[src/rtl/ads1672_pkg.sv]
// Shared constants for the ADS1672 sample FIFO: register addresses,
// STATUS/CONTROL bit positions and field widths.
package ads1672_pkg;

  // Avalon-MM word addresses
  typedef enum logic [1:0] {
    AddrData    = 2'd0,
    AddrStatus  = 2'd1,
    AddrControl = 2'd2,
    AddrTstamp  = 2'd3
  } reg_addr_e;

  // STATUS layout
  localparam int unsigned StatusCountWidth  = 11;
  localparam int unsigned StatusOverflowBit = 16;
  localparam int unsigned StatusEmptyBit    = 17;
  localparam int unsigned StatusFullBit     = 18;

  // CONTROL layout
  localparam int unsigned CtrlEnableBit = 0;
  localparam int unsigned CtrlClearBit  = 1;
  localparam int unsigned CtrlThreshLsb = 16;
  localparam int unsigned ThreshWidth   = 10;

  // Timestamp width (used only when timestamps are built in)
  localparam int unsigned TstampWidth = 32;

endpackage

[src/rtl/ads1672_sync_fifo.sv]
// Single-clock FIFO with push/pop/clear and full/empty/count flags.
// DEPTH must be a power of two so the pointers wrap naturally.
module ads1672_sync_fifo #(
  parameter int unsigned WIDTH = 32,
  parameter int unsigned DEPTH = 64
) (
  input  logic                   clk,
  input  logic                   rst,
  input  logic                   push,
  input  logic                   pop,
  input  logic                   clear,
  input  logic [WIDTH-1:0]       wdata,
  output logic [WIDTH-1:0]       rdata,
  output logic                   full,
  output logic                   empty,
  output logic [$clog2(DEPTH):0] count
);

  localparam int unsigned PtrWidth   = $clog2(DEPTH);
  localparam int unsigned CountWidth = PtrWidth + 1;

  logic [WIDTH-1:0]      mem_q [DEPTH];
  logic [PtrWidth-1:0]   wptr_q;
  logic [PtrWidth-1:0]   rptr_q;
  logic [CountWidth-1:0] count_q;
  logic                  push_ok;
  logic                  pop_ok;

  assign empty   = (count_q == '0);
  assign full    = (count_q == CountWidth'(DEPTH));
  assign pop_ok  = pop && !empty;
  // A push into a full FIFO is accepted only when a pop frees the head slot
  assign push_ok = push && (!full || pop_ok);
  assign rdata   = mem_q[rptr_q];
  assign count   = count_q;

  // Pointer and occupancy tracking; clear overrides any concurrent push/pop
  always_ff @(posedge clk or posedge rst) begin
    if (rst) begin
      wptr_q  <= '0;
      rptr_q  <= '0;
      count_q <= '0;
    end else if (clear) begin
      wptr_q  <= '0;
      rptr_q  <= '0;
      count_q <= '0;
    end else begin
      if (push_ok) wptr_q <= wptr_q + PtrWidth'(1);
      if (pop_ok)  rptr_q <= rptr_q + PtrWidth'(1);
      count_q <= count_q + CountWidth'(push_ok) - CountWidth'(pop_ok);
    end
  end

  // Storage array; contents are don't-care until written
  always_ff @(posedge clk) begin
    if (push_ok && !clear) mem_q[wptr_q] <= wdata;
  end

endmodule

[src/rtl/ads1672_sample_fifo.sv]
// ADS1672 sample FIFO with an Avalon-MM register interface and a
// threshold interrupt. Define ADS1672_TSTAMP_EN to capture a free-running
// cycle count alongside each accepted sample (readable via TSTAMP).
module ads1672_sample_fifo
  import ads1672_pkg::*;
#(
  parameter int unsigned ADC_DATA_WIDTH = 24,
  parameter int unsigned DATA_WIDTH     = 32,
  parameter int unsigned DEPTH          = 64
) (
  input  logic                      clk,
  input  logic                      rst,
  input  logic [ADC_DATA_WIDTH-1:0] sample_data,
  input  logic                      sample_valid,
  input  logic [1:0]                address,
  input  logic                      read,
  input  logic                      write,
  input  logic [DATA_WIDTH-1:0]     writedata,
  output logic [DATA_WIDTH-1:0]     readdata,
  output logic                      irq
);

`ifdef ADS1672_TSTAMP_EN
  localparam int unsigned FifoWidth = DATA_WIDTH + TstampWidth;
`else
  localparam int unsigned FifoWidth = DATA_WIDTH;
`endif

  reg_addr_e                   addr;
  logic                        ctrl_wr;
  logic                        clear_pulse;
  logic                        data_rd;
  logic                        push;
  logic                        pop;
  logic [DATA_WIDTH-1:0]       sample_ext;
  logic [FifoWidth-1:0]        fifo_wdata;
  logic [FifoWidth-1:0]        fifo_rdata;
  logic                        fifo_full;
  logic                        fifo_empty;
  logic [$clog2(DEPTH):0]      fifo_count;
  logic [StatusCountWidth-1:0] count_ext;
  logic [DATA_WIDTH-1:0]       status_word;
  logic [DATA_WIDTH-1:0]       control_word;
  logic [DATA_WIDTH-1:0]       rd_mux;
  logic                        enable_q;
  logic [ThreshWidth-1:0]      thresh_q;
  logic                        overflow_q;
  logic [DATA_WIDTH-1:0]       readdata_q;
  logic                        irq_q;
  logic                        unused_writedata;

  assign addr        = reg_addr_e'(address);
  assign ctrl_wr     = write && (addr == AddrControl);
  assign clear_pulse = ctrl_wr && writedata[CtrlClearBit];
  assign data_rd     = read && (addr == AddrData);
  assign pop         = data_rd && !fifo_empty;
  assign push        = sample_valid && enable_q && !clear_pulse;
  assign sample_ext  = {{(DATA_WIDTH - ADC_DATA_WIDTH){sample_data[ADC_DATA_WIDTH-1]}}, sample_data};
  assign count_ext   = StatusCountWidth'(fifo_count);

  // Only the enable, clear and threshold fields of writedata are meaningful
  assign unused_writedata = ^{writedata[DATA_WIDTH-1:CtrlThreshLsb+ThreshWidth],
                              writedata[CtrlThreshLsb-1:CtrlClearBit+1]};

`ifdef ADS1672_TSTAMP_EN
  logic [TstampWidth-1:0] tstamp_q;

  // Free-running cycle counter stamped onto each accepted sample
  always_ff @(posedge clk or posedge rst) begin
    if (rst) tstamp_q <= '0;
    else     tstamp_q <= tstamp_q + TstampWidth'(1);
  end

  assign fifo_wdata = {tstamp_q, sample_ext};
`else
  assign fifo_wdata = sample_ext;
`endif

  ads1672_sync_fifo #(
    .WIDTH (FifoWidth),
    .DEPTH (DEPTH)
  ) u_fifo (
    .clk   (clk),
    .rst   (rst),
    .push  (push),
    .pop   (pop),
    .clear (clear_pulse),
    .wdata (fifo_wdata),
    .rdata (fifo_rdata),
    .full  (fifo_full),
    .empty (fifo_empty),
    .count (fifo_count)
  );

  // Control register; a write carrying the clear bit leaves enable/threshold alone
  always_ff @(posedge clk or posedge rst) begin
    if (rst) begin
      enable_q <= 1'b0;
      thresh_q <= '0;
    end else if (ctrl_wr && !writedata[CtrlClearBit]) begin
      enable_q <= writedata[CtrlEnableBit];
      thresh_q <= writedata[CtrlThreshLsb +: ThreshWidth];
    end
  end

  // Sticky overflow: set when a sample is dropped, cleared only by clear pulse
  always_ff @(posedge clk or posedge rst) begin
    if (rst) begin
      overflow_q <= 1'b0;
    end else if (clear_pulse) begin
      overflow_q <= 1'b0;
    end else if (push && fifo_full && !pop) begin
      overflow_q <= 1'b1;
    end
  end

  // Assemble STATUS and CONTROL read views
  always_comb begin
    status_word                            = '0;
    status_word[StatusCountWidth-1:0]      = count_ext;
    status_word[StatusOverflowBit]         = overflow_q;
    status_word[StatusEmptyBit]            = fifo_empty;
    status_word[StatusFullBit]             = fifo_full;
    control_word                           = '0;
    control_word[CtrlEnableBit]            = enable_q;
    control_word[CtrlThreshLsb +: ThreshWidth] = thresh_q;
  end

  // Read-data select for the addressed register
  always_comb begin
    rd_mux = '0;
    unique case (addr)
      AddrData:    rd_mux = fifo_empty ? '0 : fifo_rdata[DATA_WIDTH-1:0];
      AddrStatus:  rd_mux = status_word;
      AddrControl: rd_mux = control_word;
`ifdef ADS1672_TSTAMP_EN
      AddrTstamp:  rd_mux = fifo_empty ? '0 :
                            DATA_WIDTH'(fifo_rdata[FifoWidth-1 -: TstampWidth]);
`else
      AddrTstamp:  rd_mux = '0;
`endif
      default:     rd_mux = '0;
    endcase
  end

  // Registered read data (latency 1, held between reads) and threshold irq
  always_ff @(posedge clk or posedge rst) begin
    if (rst) begin
      readdata_q <= '0;
      irq_q      <= 1'b0;
    end else begin
      if (read) readdata_q <= rd_mux;
      irq_q <= enable_q && (thresh_q != '0) && (count_ext >= {1'b0, thresh_q});
    end
  end

  assign readdata = readdata_q;
  assign irq      = irq_q;

endmodule

[config.mk]
export PLATFORM = asap7
export DESIGN_NAME = ads1672_sample_fifo
export DESIGN_NICKNAME = d
export VERILOG_FILES = /design/src/rtl/ads1672_pkg.sv /design/src/rtl/ads1672_sync_fifo.sv /design/src/rtl/ads1672_sample_fifo.sv
export SDC_FILE = /design/constraint.sdc
export NUM_CORES = 1
export LEC_CHECK = 0
export BUFFER_PORTS_ARGS = -buffer_cell BUFx2_ASAP7_75t_R
export CORE_MARGIN = 2
export CORE_UTILIZATION = 50
export CORNER = TC
export CTS_BUF_LIST = BUFx8_ASAP7_75t_R
export CTS_CLUSTER_DIAMETER = 10
export DETAILED_ROUTE_END_ITERATION = 6
export HOLD_SLACK_MARGIN = 8.0
export PLACE_DENSITY = 0.74
export SLEW_MARGIN = 10
export SYNTH_ARGS = -nofsm -noshare
export SYNTH_HDL_FRONTEND = slang
export SYNTH_SLANG_ARGS = --single-unit
[constraint.sdc]
# times in ps, capacitances in fF
create_clock -name clk -period 430 [get_ports clk]
set_clock_uncertainty 20 [all_clocks]
set_input_delay 0 -clock clk [delete_from_list [all_inputs] [get_ports clk]]
set_output_delay 0 -clock clk [all_outputs]
set_load 3 [all_outputs]
**Yosys cells after proc, flatten, opt, wreduce, memory -nomap -nowiden**

Memory sizes are Yosys's and may differ from the RTL's.
Index checks and enable logic that the tools add are counted.

- Register bits: 64
- Bits in writable memories: 2,048
- Input port bits: 63
- Output and inout bits: 33
- Memories kept: 1

- Add/subtract/negate cells: 4
- Magnitude comparators: 1
- Equal/unequal tests: 4
- Muxes and demuxes: 11
- Reduce and logical (&&, ||, !) cells: 26

Memories:

| memory | depth | width | read ports | clocked after memory_dff | write ports | RTL line | text |
|---|---|---|---|---|---|---|---|
| u_fifo.mem_q | 64 | 32 | 1 | 0 | 1 | ads1672_sync_fifo.sv:22 | `logic [WIDTH-1:0] mem_q [DEPTH];` |

Operator list:

| operator | count |
|---|---|
| $pmux 32 s4 | 1 |
| $mux 32 | 1 |
| $mux 6 | 4 |
| $logic_and 1x1->1 | 14 |
| $add 6x1->6 const B | 2 |
| $ge 7x10->1 | 1 |
| $reduce_bool 10->1 | 1 |
| $add 7x1->7 | 1 |
| $eq 7x7->1 const B | 1 |
| $logic_not 7->1 | 1 |
| $mux 7 | 1 |
| $sub 7x1->7 | 1 |
| $reduce_bool 2->1 | 3 |
| $logic_not 1->1 | 5 |
| $eq 2x2->1 const B | 2 |
| $mux 1 | 4 |
| $eq 2x1->1 const B | 1 |
| $logic_not 2->1 | 1 |
| $logic_or 1x1->1 | 1 |

**Logic depth before layout (Yosys ltp)**

Gate-level depths: netlist of run 1.

- Word-level depth: 9
- Depth in mapped cells: 12

**By module**

From an unflattened synthesis of run 1, not the netlist that was laid out.

- Cells, all modules: 10,936
- Area, all modules: 1,434.410 um^2

By module, submodules not included:

| module | instances | cells each | area each (um^2) | seq. area each (um^2) |
|---|---|---|---|---|
| ads1672_sync_fifo | 1 | 10,726 | 1,402.013 | 604.399 |
| ads1672_sample_fifo | 1 | 210 | 32.397 | 17.059 |

**Least setup slack after synthesis of run 1**

OpenSTA, ideal clock, no wires.

- Kind: reg-to-reg
- Start: reg u_fifo.count_q[1] (netlist: u_fifo.count[1])
- End: reg u_fifo.count_q[6] (netlist: u_fifo.count[6])
- Arrival: 406.4 ps
- Setup slack: -15.2 ps
- Stages on the path, launching flop included: 13
- Buffers on the path: 1
- Clock period less this slack: 445.2 ps
- Path through: DFFASRHQNx1 BUFx6f NAND3x1 OA31x2 AND2x2 XNOR2x2 AND2x2 FAx1 OR4x1 INVx1 AO32x1 XNOR2x2 AND2x2

- Cells in the longest elaborated chain, start to end: 9
- Elaborated cells on any way between the ends: 11

RTL lines:

| element | RTL line | text |
|---|---|---|
| start: declaration | ads1672_sync_fifo.sv:25 | `logic [CountWidth-1:0] count_q;` |
| start signal: assignment | ads1672_sync_fifo.sv:50 | `count_q <= count_q + CountWidth'(push_ok) - CountWidth'(pop_ok);` |
| $logic_not 7->1 | ads1672_sync_fifo.sv:29 | `assign empty = (count_q == '0);` |
| $logic_not 1->1 | ads1672_sync_fifo.sv:31, ads1672_sample_fifo.sv:56 |  |
| $logic_and 1x1->1 | ads1672_sample_fifo.sv:56 | `assign pop = data_rd && !fifo_empty;` |
| $logic_and 1x1->1 | ads1672_sync_fifo.sv:31 | `assign pop_ok = pop && !empty;` |
| $logic_or 1x1->1 | ads1672_sync_fifo.sv:33 | `assign push_ok = push && (!full \|\| pop_ok);` |
| $logic_and 1x1->1 | ads1672_sync_fifo.sv:33 |  |
| $add 7x1->7 | ads1672_sync_fifo.sv:50 |  |
| $sub 7x1->7 (*) | ads1672_sync_fifo.sv:50 |  |
| $mux 7 (*) | ads1672_sync_fifo.sv:43 | `end else if (clear) begin` |

Mark *: on every way between the ends. The rest lies on a longest branch, timed or not.
A chain may end at the register's enable or synchronous reset.

**Worst setup path after layout of run 1**

- Start: reg u_fifo.rptr_q[0]
- End: reg readdata_q[8] (netlist: readdata[8])

- Cells in the longest elaborated chain, start to end: 3

RTL lines:

| element | RTL line | text |
|---|---|---|
| start: declaration | ads1672_sync_fifo.sv:24 | `logic [PtrWidth-1:0] rptr_q;` |
| start signal: assignment | ads1672_sync_fifo.sv:49 | `if (pop_ok) rptr_q <= rptr_q + PtrWidth'(1);` |
| $mem_v2 64x32 | n/a |  |
| $mux 32 | ads1672_sample_fifo.sv:133 | `AddrData: rd_mux = fifo_empty ? '0 : fifo_rdata[DATA_WIDTH-1:0];` |
| $pmux 32 s4 | ads1672_sample_fifo.sv:132 | `unique case (addr)` |
| end signal: assignment | ads1672_sample_fifo.sv:152 | `if (read) readdata_q <= rd_mux;` |
| end: declaration | ads1672_sample_fifo.sv:48 | `logic [DATA_WIDTH-1:0] readdata_q;` |

Every way passes these cells.

==> impl_results.md, run 1 <==
* Vias in the first global route at 66,416
* Failing checks: setup timing
* Detailed Route Iter0 Violations at between 1,500 and 2,000
* Total track usage at 0.1235
* Dominant cell by count in the synthesized netlist: AO21x1
* CTS tree: built
* RSZ-0062 raised after global routing: true
* P_int at 10.94 mW
* FP Rows at ~170
* Syn avg cell area at around 0.13 um2
* Yosys warns at 1
* Max_slew headroom at 0.2073
* Yosys cell types at 47
* Worst skew pair latency at between 100 and 150 ps
* Routed WL per cell at around 3 um
* Die footprint at 2572 um2
* Clock Path Buffers at 3
* CORE AREA at 2167 um2
* H-tree levels at 4
* Slew @ Worst Pin at ~250 ps
* Max stage delay cell, worst path: OA211x2
* Final hold viol count at 0
* Net Switching at roughly 5.4 mW
* Element type at the critical path start: flop
* # nets final at around 8,900
* Most used DFF post-synth: DFFHQNx1
* CP Class: flop to flop
* Commonest cells in the netlist: AO21x1, NOR2x1, DFFHQNx1
* Seq/Total Area, Yosys at 0.4310
* Max VDD drop at 0.005362 V
* Clk slew on worst S/H paths at between 15 and 20 ps
* Area share of the largest cell type after synthesis at 0.4105
* Final Cycle Share at 1.056
* Overflow after GRT at 0
* Clk root buf: BUFx8
* Data required time of the worst path at 516 ps
* CP cell instances: BUFx6f -> INVx4 -> BUFx6f -> BUFx10 -> OA211x2 -> OR3x1 -> AO32x1 -> OA211x2 -> OR3x1
* Pin count of the biggest net entering global routing at between 100 and 150
* Filler cell count at approximately 10,000
* Post-Route WL at approximately 27 mm
* Design Area, Final at 1164 um2
* CTS Sinks at ~1,600
* Combinational share of power at 0.382
* Endpoints failing setup at 16
* Dpl ws at between 6 and 7 ps
* DRC errors left at 0
* Via density per instance at approximately 8.1
* Post-detail-place hpwl at 18.05 mm
* Drt first pass iters at 5
* CP Buf/Inv Count at 4
* Endpoint class of the critical path: flop
* Input/output buffers at 75
* Die height at between 50 and 60 um
* Status: finished, violations left
* Yosys top cell by area: DFFHQNx1
* Levels on crit path at 9
* Setup ws final at -24.02 ps
* Initial Utilization at 0.5036
* First-pass GRT wire length at between 30 and 40 mm
* Tmin final at ~450 ps
* FMAX at ~2200 MHz
* HP Class: input port to async pin
* Antenna-violating nets left at 0
* Total of max-cap violations at 0
* Seq pwr share at 0.410
* Clock share of power at 0.208
* Die width at a little over 50 um
* Layout cell share with drive strength beyond 1 at 0.2385
* Fin. max-slew vios at 0
* Placer congestion estimate at approximately 0.63
* Num CTS Buffers at 186
* Slowest stage delay, CP at ~72 ps
* Synthesized area at 1091 um2
* Routed vias at 76,479
* #FFs+latches synth at approximately 1,600
* Num ports at 96
* Reg2Reg Depth at 9
* Leak pwr at 1085 nW
* Leading post-synthesis cells by cell area: DFFHQNx1, AO21x1, NOR2x1
* CP max FO at between 50 and 60
* Dpl cell area at ~1100 um2
* Post-Syn Instances at around 8,600
* Switching part of the total at 0.3307
* Area Overhead vs Synth at 6.718%
* Power per cell area at around 14,000 nW/um2
* WP data arrival at ~540 ps
* Number of antenna diodes at 0
* Async S/R FF share, synth at 0.03699
* Critical path's top delay family: compound AO/OA/AOI/OAI gates
==> path summary, 6_finish.rpt <==
kind	startpoint	to	slack, ps
worst min-delay path	rst	thresh_q[8]$_DFFE_PP0P_	24
worst max-delay path	u_fifo.rptr_q[0]$_DFFE_PP0P_	readdata[8]$_DFFE_PP0P_	-24
worst max register to register	u_fifo.rptr_q[0]$_DFFE_PP0P_	readdata[8]$_DFFE_PP0P_	-24
worst min register to register	readdata[23]$_DFFE_PP0P_	readdata[23]$_DFFE_PP0P_	38
min in group clk	sample_data[1]	u_fifo.mem_q[38][1]$_DFFE_PP_	25
max in group asynchronous	rst	readdata[11]$_DFFE_PP0P_	300
==> registers in the layout, indices dropped and copies added (netlist names) <==
name and cells:
thresh_q 10, u_fifo.mem_q 1536, u_fifo.count 7, u_fifo.wptr_q 6, u_fifo.rptr_q 6, readdata 27, overflow_q 1, enable_q 1
irq 1
==> through the flow <==
stage | TNS (ps) | std cells | hold slack (ps) | total power [mW] | utilization
2_1_floorplan | 0 | 8669 | -9.327 | 11.70 | -
3_3_place_gp | 0 | 8775 | 7.505 | 12.72 | 0.5041
3_5_place_dp | 0 | 8775 | 7.638 | 12.77 | 0.5041
4_1_cts | 0 | 9378 | 8.047 | 16.10 | 0.5344
5_1_grt | -132.7 | 9403 | 12.77 | 16.72 | 0.5374
6_report | -201.0 | 9403 | 23.94 | 16.34 | 0.5374
==> routing by layer <==
metal / global-route usage / wire [um] / vias up
M1: - / - / 28888
M2: 0.2855 / 9508 / 41674
M3: 0.2526 / 13210 / 5446
M4: 0.04228 / 4074 / 451
M5: 0.01928 / 574 / 20
M6: 0.001863 / 55 / 0
M7: 0 / 0 / -
==> power by group through the flow <==
stage | clock [mW] | sequential (mW) | combinational [mW]
CTS | 3.38 | 6.70 | 6.02
floorplan | 0 | 6.76 | 4.94
detailed placement | 0 | 6.84 | 5.94
global placement | 0 | 6.83 | 5.90
finish | 3.39 | 6.71 | 6.24
global route | 3.54 | 6.75 | 6.44
==> logic make-up after synthesis <==
| logic type | share of synthesized area |
|---|---|
| and+or+nand+nor | 0.2326 |
| AOI/OAI and AO/OA | 0.2409 |
| DFF | 0.4310 |
| buffers and inverters | 0.09312 |
| xor gates and xnor gates | 0.001911 |
| adders and majority gates | 0.0004276 |
| other | 0.00004009 |
==> layout by cell type (no fill, tap or decap), types with 28 or more instances in the layout <==
| cell type | netlist | final |
|---|---|---|
| BUFx2 | 508 | 352 |
| INVx1 | 637 | 702 |
| AND3x1 | 96 | 84 |
| OAI21x1 | 53 | 53 |
| AO32x1 | 31 | 28 |
| TIEHIx1 | 1 | 59 |
| AO21x1 | 1725 | 1725 |
| NOR2x1 | 1574 | 1574 |
| DFFASRHQNx1 | 59 | 59 |
| OR3x1 | 293 | 292 |
| AND2x2 | 234 | 232 |
| AOI221x1 | 32 | 32 |
| BUFx3 | 167 | 196 |
| DFFHQNx1 | 1536 | 1536 |
| BUFx8 | 0 | 225 |
| AO21x2 | 40 | 40 |
| BUFx6f | 94 | 202 |
| OA211x2 | 634 | 634 |
| OA21x2 | 68 | 68 |
| NAND2x1 | 606 | 604 |
==> layout make-up <==
| cell class | count | area (um2) | area share |
|---|---|---|---|
| tie cells | 59 | 2.581 | 0.002216 |
| clock inverters | 102 | 6.153 | 0.005284 |
| well taps | 431 | 12.57 | 0.01079 |
| clock buffers | 222 | 38.84 | 0.03336 |
| multi-input cells | 5549 | 520.0 | 0.4465 |
| repair buffers | 807 | 85.79 | 0.07367 |
| inverters | 638 | 28.31 | 0.02432 |
| flip-flops and latches | 1595 | 470.3 | 0.4038 |
==> repair_timing <==
action,CTS,global route
setup buffers,0,21
hold buffers,279,0
endpoints found under the setup margin,0,227
endpoints found under the hold margin,1651,0
==> worst reg2reg max path: stages (launching register included) <==
cell and delay (ps):
DFFASRHQNx1 67, BUFx6f 29, INVx4 19, BUFx6f 29
BUFx10 34, OA211x2 108, OR3x1 32, AO32x1 41
OA211x2 37, OR3x1 30
No activity file was read; power rests on OpenSTA's default activity.
==> run 2: changes to the inputs <==
- REMOVE_ABC_BUFFERS: unset -> 1
- TNS_END_PERCENT: unset -> 10
==> run 2 against run 1 <==
- the flow still finishes with violations (setup timing)
- combinational power is 1% lower
- non-clock buffer count is 55 lower
- sequential share of layout area is 0.21 points higher
- die area stayed put
- via count is 0.17% lower
- register-to-register slack hardly changed
- critical path type unchanged
- critical endpoint is now readdata[15]$_DFFE_PP0P_
==> impl_results.md, run 2 (synthesis gave the netlist of run 1 again) <==
* Status: finished, violations left
* Failing checks: setup timing
* Slew @ Worst Pin at around 260 ps
* FP Rows at roughly 170
* Detailed Route Iter0 Violations at slightly below 2,000
* CORE AREA at about 2200 um2
* Routed vias at about 76,000
* Clock Path Buffers at 3
* Data required time of the worst path at just over 500 ps
* Placer congestion estimate at 0.6050
* Worst hold slack at 19.16 ps
* RSZ-0062 raised after global routing: true
* Clk root buf: BUFx8
* Num ports at 96
* Initial Utilization at 0.5036
* Input/output buffers at between 70 and 80
* Design Power at between 15 and 20 mW
* WP data arrival at 538 ps
* Drt first pass iters at 5
* HP Class: input port to flop
* Switching part of the total at 0.3242
* FF+latch area at around 470 um2
* First-pass GRT wire length at just under 40 mm
* Setup ws final at -25.18 ps
* Net Switching at 5.277 mW
* # nets final at 8,844
* Fin. max-slew vios at 0
* Vias in the first global route at 66,180
* Worst skew pair latency at around 120 ps
* Final hold viol count at 0
* Final Non-Filler Cells at ~9,400
* Clk slew on worst S/H paths at roughly 17 ps
* CTS Sinks at approximately 1,600
* Cell Count Post-Placement at between 8,000 and 9,000
* Hold Path Depth at 7
* Post-detail-place hpwl at approximately 17 mm
* Max_slew headroom at 0.1771
* Max reg flops at between 1,500 and 2,000
* Total track usage at 0.1208
* Final Cycle Share at 1.059
* Total of max-cap violations at 0
* Num CTS Buffers at approximately 190
* Reg with most FFs: u_fifo.mem_q
* Power per cell area at roughly 14,000 nW/um2
* Die width at ~51 um
* Endpoint class of the critical path: flop
* Via density per instance at just over 8
* Die footprint at approximately 2600 um2
* Pin count of the biggest net entering global routing at 92
* Footprint of the multi-input gates at 519.5 um2
* FMAX at between 2000 and 2500 MHz
* Max VDD drop at 0.007809 V
* Clock share of power at 0.210
* Endpoints failing setup at 23
* Post-Route WL at roughly 27 mm
* Leak pwr at approximately 1100 nW
* Element type at the critical path start: flop
* Routed WL per cell at slightly below 3 um
* Filler cell count at 10,269
* Die height at about 51 um
* Setup TNS after final layout at -132.3 ps
* Overflow after GRT at 0
* Number of antenna diodes at 0
* Commonest cells after routing, fill and taps aside: AO21x1, NOR2x1, DFFHQNx1
* DRC errors left at 0
* Reg2Reg Depth at 9
* Area Overhead vs Synth at 6.155%
* Antenna-violating nets left at 0
* CTS tree: built
* P_int at roughly 11 mW
* H-tree levels at 4
* CP max FO at 44
* Layout cell share with drive strength beyond 1 at 0.2318
* Combinational share of power at 0.378
* Commonest non-fill, non-tap cell in the layout: AO21x1
* Seq pwr share at 0.412
* Tmin final at 455.2 ps
* CP Class: flop to flop
==> run 2: layer usage <==
metal  global-route usage  wire length, um  share of wire  vias to the layer above
M1                      -                -              -                    28781
M2                 0.2881             9509           0.35                    41609
M3                 0.2445            12830           0.48                     5459
M4                0.03271             3994           0.15                      494
M5                0.02234              646          0.024                        8
M6                      0                4        0.00015                        0
M7                      0                0              0                        -
==> run 2: area by class of cell <==
type / instances / share of cell area
Multi-Input combinational cell: 5549 / 0.4485
Sequential cell: 1595 / 0.4060
Timing Repair Buffer: 752 / 0.06919
Clock buffer: 227 / 0.03429
Inverter: 638 / 0.02426
Tap cell: 431 / 0.01085
Clock inverter: 100 / 0.004670
Tie cell: 59 / 0.002228
==> run 2: through the flow <==
stage | setup WS (ps) | area, um2 | util
6_report | -25.18 | 1158 | 0.5346
5_1_grt | -21.04 | 1158 | 0.5346
4_1_cts | -0.06756 | 1151 | 0.5311
3_5_place_dp | -6.449 | 1082 | 0.4996
3_3_place_gp | -6.309 | 1082 | 0.4993
2_1_floorplan | -5174 | 1020 | -
==> run 2: worst paths after layout <==
check / from / to / slack [ps]
min in group asynchronous: rst / thresh_q[6]$_DFFE_PP0P_ / 21
max reg2reg: u_fifo.rptr_q[0]$_DFFE_PP0P_ / readdata[15]$_DFFE_PP0P_ / -25
min reg2reg: u_fifo.mem_q[0][15]$_DFFE_PP_ / u_fifo.mem_q[0][15]$_DFFE_PP_ / 50
min: sample_data[11] / u_fifo.mem_q[3][11]$_DFFE_PP_ / 19
max in group asynchronous: rst / readdata[9]$_DFFE_PP0P_ / 219
max: u_fifo.rptr_q[0]$_DFFE_PP0P_ / readdata[15]$_DFFE_PP0P_ / -25
==> run 2: power by group through the flow <==
| stage | Sequential [mW] | Clock, mW | Combinational [mW] |
|---|---|---|---|
| 3_3_place_gp | 6.84 | 0 | 5.75 |
| 6_report | 6.71 | 3.41 | 6.15 |
| 2_1_floorplan | 6.88 | 0 | 3.12 |
| 3_5_place_dp | 6.85 | 0 | 5.79 |
| 5_1_grt | 6.76 | 3.56 | 6.36 |
| 4_1_cts | 6.71 | 3.41 | 5.94 |
==> run 2: critical path, cell delays in order, from the launching register on <==
cell and delay, ps:
DFFASRHQNx1 68, BUFx6f 27, INVx4 14, BUFx10 28, OA211x2 69, OR3x1 31
AND3x1 18, OR3x1 40, OA211x2 51, OR3x1 32
==> run 2: what timing repair did <==
item / 4_1_cts / 5_1_grt
endpoints found under the setup margin: 7 / 298
gates cloned: 2 / 12
pin swaps: 7 / 31
endpoints found under the hold margin: 1653 / 0
hold buffers: 273 / 0
setup buffers: 13 / 23
==> run 3: changes to the inputs <==
- CORE_UTILIZATION: 50 -> 58
- PLACE_DENSITY: 0.74 -> 0.83
==> run 3 against run 2 <==
- the run still ends with setup timing unresolved
- total power up 0.95%
- utilization up 8.7 points
- first-iteration DRC count up 1.9%
- clock power about the same
- register-to-register slack better by 4 ps
- die area down 13%
- cell count about the same
- sequential share of layout area down 0.16 points
- wire length down 0.23%
==> impl_results.md, run 3 (synthesis gave the netlist of run 1 again) <==
* Max_slew headroom at 0.1148
* Tmin final at 451.3 ps
* WP data arrival at between 500 and 600 ps
* Routed WL per cell at between 2 and 3 um
* Reg2Reg Depth at 8
* Routed vias at just under 80,000
* FMAX at around 2200 MHz
* Slowest stage delay, CP at 74 ps
* Fin. max-slew vios at 0
* CP cell instances: BUFx10 -> BUFx10 -> OA211x2 -> OR3x1 -> AND3x1 -> OR3x1 -> OA211x2 -> OR3x1
* Failing checks: setup timing
* Layout cell share with drive strength beyond 1 at 0.2346
* Hold Path Depth at 6
* Filler cell count at ~8,500
* Design Power at around 16 mW
* Die width at 47.37 um
* Worst skew pair latency at about 120 ps
* Placer congestion estimate at around 0.62
* Number of antenna diodes at 0
* Critical path's most frequent cell: OR3x1
* Commonest cells after routing, fill and taps aside: AO21x1, NOR2x1, DFFHQNx1
* Data required time of the worst path at about 510 ps
* Input/output buffers at between 70 and 80
* Dpl ws at -12.23 ps
* Clk slew on worst S/H paths at between 15 and 20 ps
* HP Class: input port to flop
* Clk root buf: BUFx8
* Endpoints failing setup at 61
* CTS tree: built
* Area Overhead vs Synth at 6.587%
* RSZ-0062 raised after global routing: true
* Reg with most FFs: u_fifo.mem_q
* Max stage delay cell, worst path: DFFASRHQNx1
* Total track usage at 0.1347
* Leak pwr at about 1100 nW
* Slew @ Worst Pin at roughly 280 ps
* Final Cycle Share at 1.050
* CORE AREA at between 1500 and 2000 um2
* CP max FO at 66
* Die footprint at approximately 2200 um2
* Footprint of the multi-input gates at roughly 520 um2
* # nets final at about 9,000
* Power per cell area at ~14,000 nW/um2
* Detailed Route Iter0 Violations at 1,996
* Worst hold slack at about 17 ps
* Max reg flops at approximately 1,500
* CTS Sinks at 1,595
* Status: finished, violations left
* DRC errors left at 0
* FP Rows at 160
* Pin count of the biggest net entering global routing at 114
* Final hold viol count at 0
* Via density per instance at 8.295
* Total of max-cap violations at 0
* Setup ws final at -21.32 ps
* Vias in the first global route at around 68,000
* Overflow after GRT at 0
* FF+latch area at roughly 470 um2
* Post-detail-place hpwl at about 17 mm
* Drt first pass iters at 4
* Post-layout util at 0.6216
* Num ports at 96
* Initial Utilization at 0.5832
* Commonest non-fill, non-tap cell in the layout: AO21x1
* Antenna-violating nets left at 0
* Element type at the critical path start: flop
* Clock Path Buffers at 3
* Die height at 47.37 um
* Num CTS Buffers at ~180
* H-tree levels at 4
* Max VDD drop at 0.008094 V
* First-pass GRT wire length at just under 40 mm
* CP Class: flop to flop
* Post-Route WL at 26.93 mm
* Endpoint class of the critical path: flop
[run 3: cell type report]
type | count | area share
Sequential cell | 1595 | 0.4043
Clock buffer | 229 | 0.03445
Tap cell | 401 | 0.01005
Inverter | 638 | 0.02421
Timing Repair Buffer | 771 | 0.07280
Timing Repair inverter | 1 | 0.0001254
Multi-Input combinational cell | 5549 | 0.4468
Tie cell | 59 | 0.002219
Clock inverter | 100 | 0.004964
[run 3: path summary, 6_finish.rpt]
| kind | start | endpoint | slack [ps] |
|---|---|---|---|
| min reg2reg | readdata[25]$_DFFE_PP0P_ | readdata[25]$_DFFE_PP0P_ | 37 |
| max | u_fifo.rptr_q[0]$_DFFE_PP0P_ | readdata[4]$_DFFE_PP0P_ | -21 |
| max reg2reg | u_fifo.rptr_q[0]$_DFFE_PP0P_ | readdata[4]$_DFFE_PP0P_ | -21 |
| min in group asynchronous | rst | thresh_q[6]$_DFFE_PP0P_ | 27 |
| max in group asynchronous | rst | thresh_q[7]$_DFFE_PP0P_ | 298 |
| min | sample_data[10] | u_fifo.mem_q[40][10]$_DFFE_PP_ | 17 |
[run 3: critical path: cells and delay by family (launching register included)]
kind | cells | cell delay [ps]
compound gates | 2 | 110
buf+inv | 2 | 75
flops | 1 | 74
simple gates | 4 | 132
[run 3: where the power goes]
group / total [mW] / internal [mW] / switching [mW]
combinational: 6.28 / 3.24 / 3.04
clock: 3.44 / 1.85 / 1.59
sequential: 6.71 / 6.01 / 0.697
total: 16.4 / 11.1 / 5.33
[run 3: layer usage]
metal,GRT usage,vias up,wire (um)
M1,-,28819,-
M2,0.3069,41685,8589
M3,0.2774,6336,12970
M4,0.03890,626,4421
M5,0.03164,31,906
M6,0.0005120,2,39
M7,0.00007346,-,1
[run 3: through the flow]
| step | cells | TNS (ps) | cell area [um2] |
|---|---|---|---|
| 5_1_grt | 9343 | -578.6 | 1163 |
| 6_report | 9343 | -467.4 | 1163 |
| 2_1_floorplan | 7841 | -227415 | 1020 |
| 3_3_place_gp | 8680 | -10.39 | 1083 |
| 3_5_place_dp | 8680 | -12.29 | 1083 |
| 4_1_cts | 9284 | -23.42 | 1150 |
[run 3: what timing repair did]
action | CTS | global route
setup buffers | 1 | 34
endpoints found under the hold margin | 1653 | 0
hold buffers | 274 | 0
gates cloned | 0 | 25
pin swaps | 7 | 54
setup endpoints to repair | 10 | 48
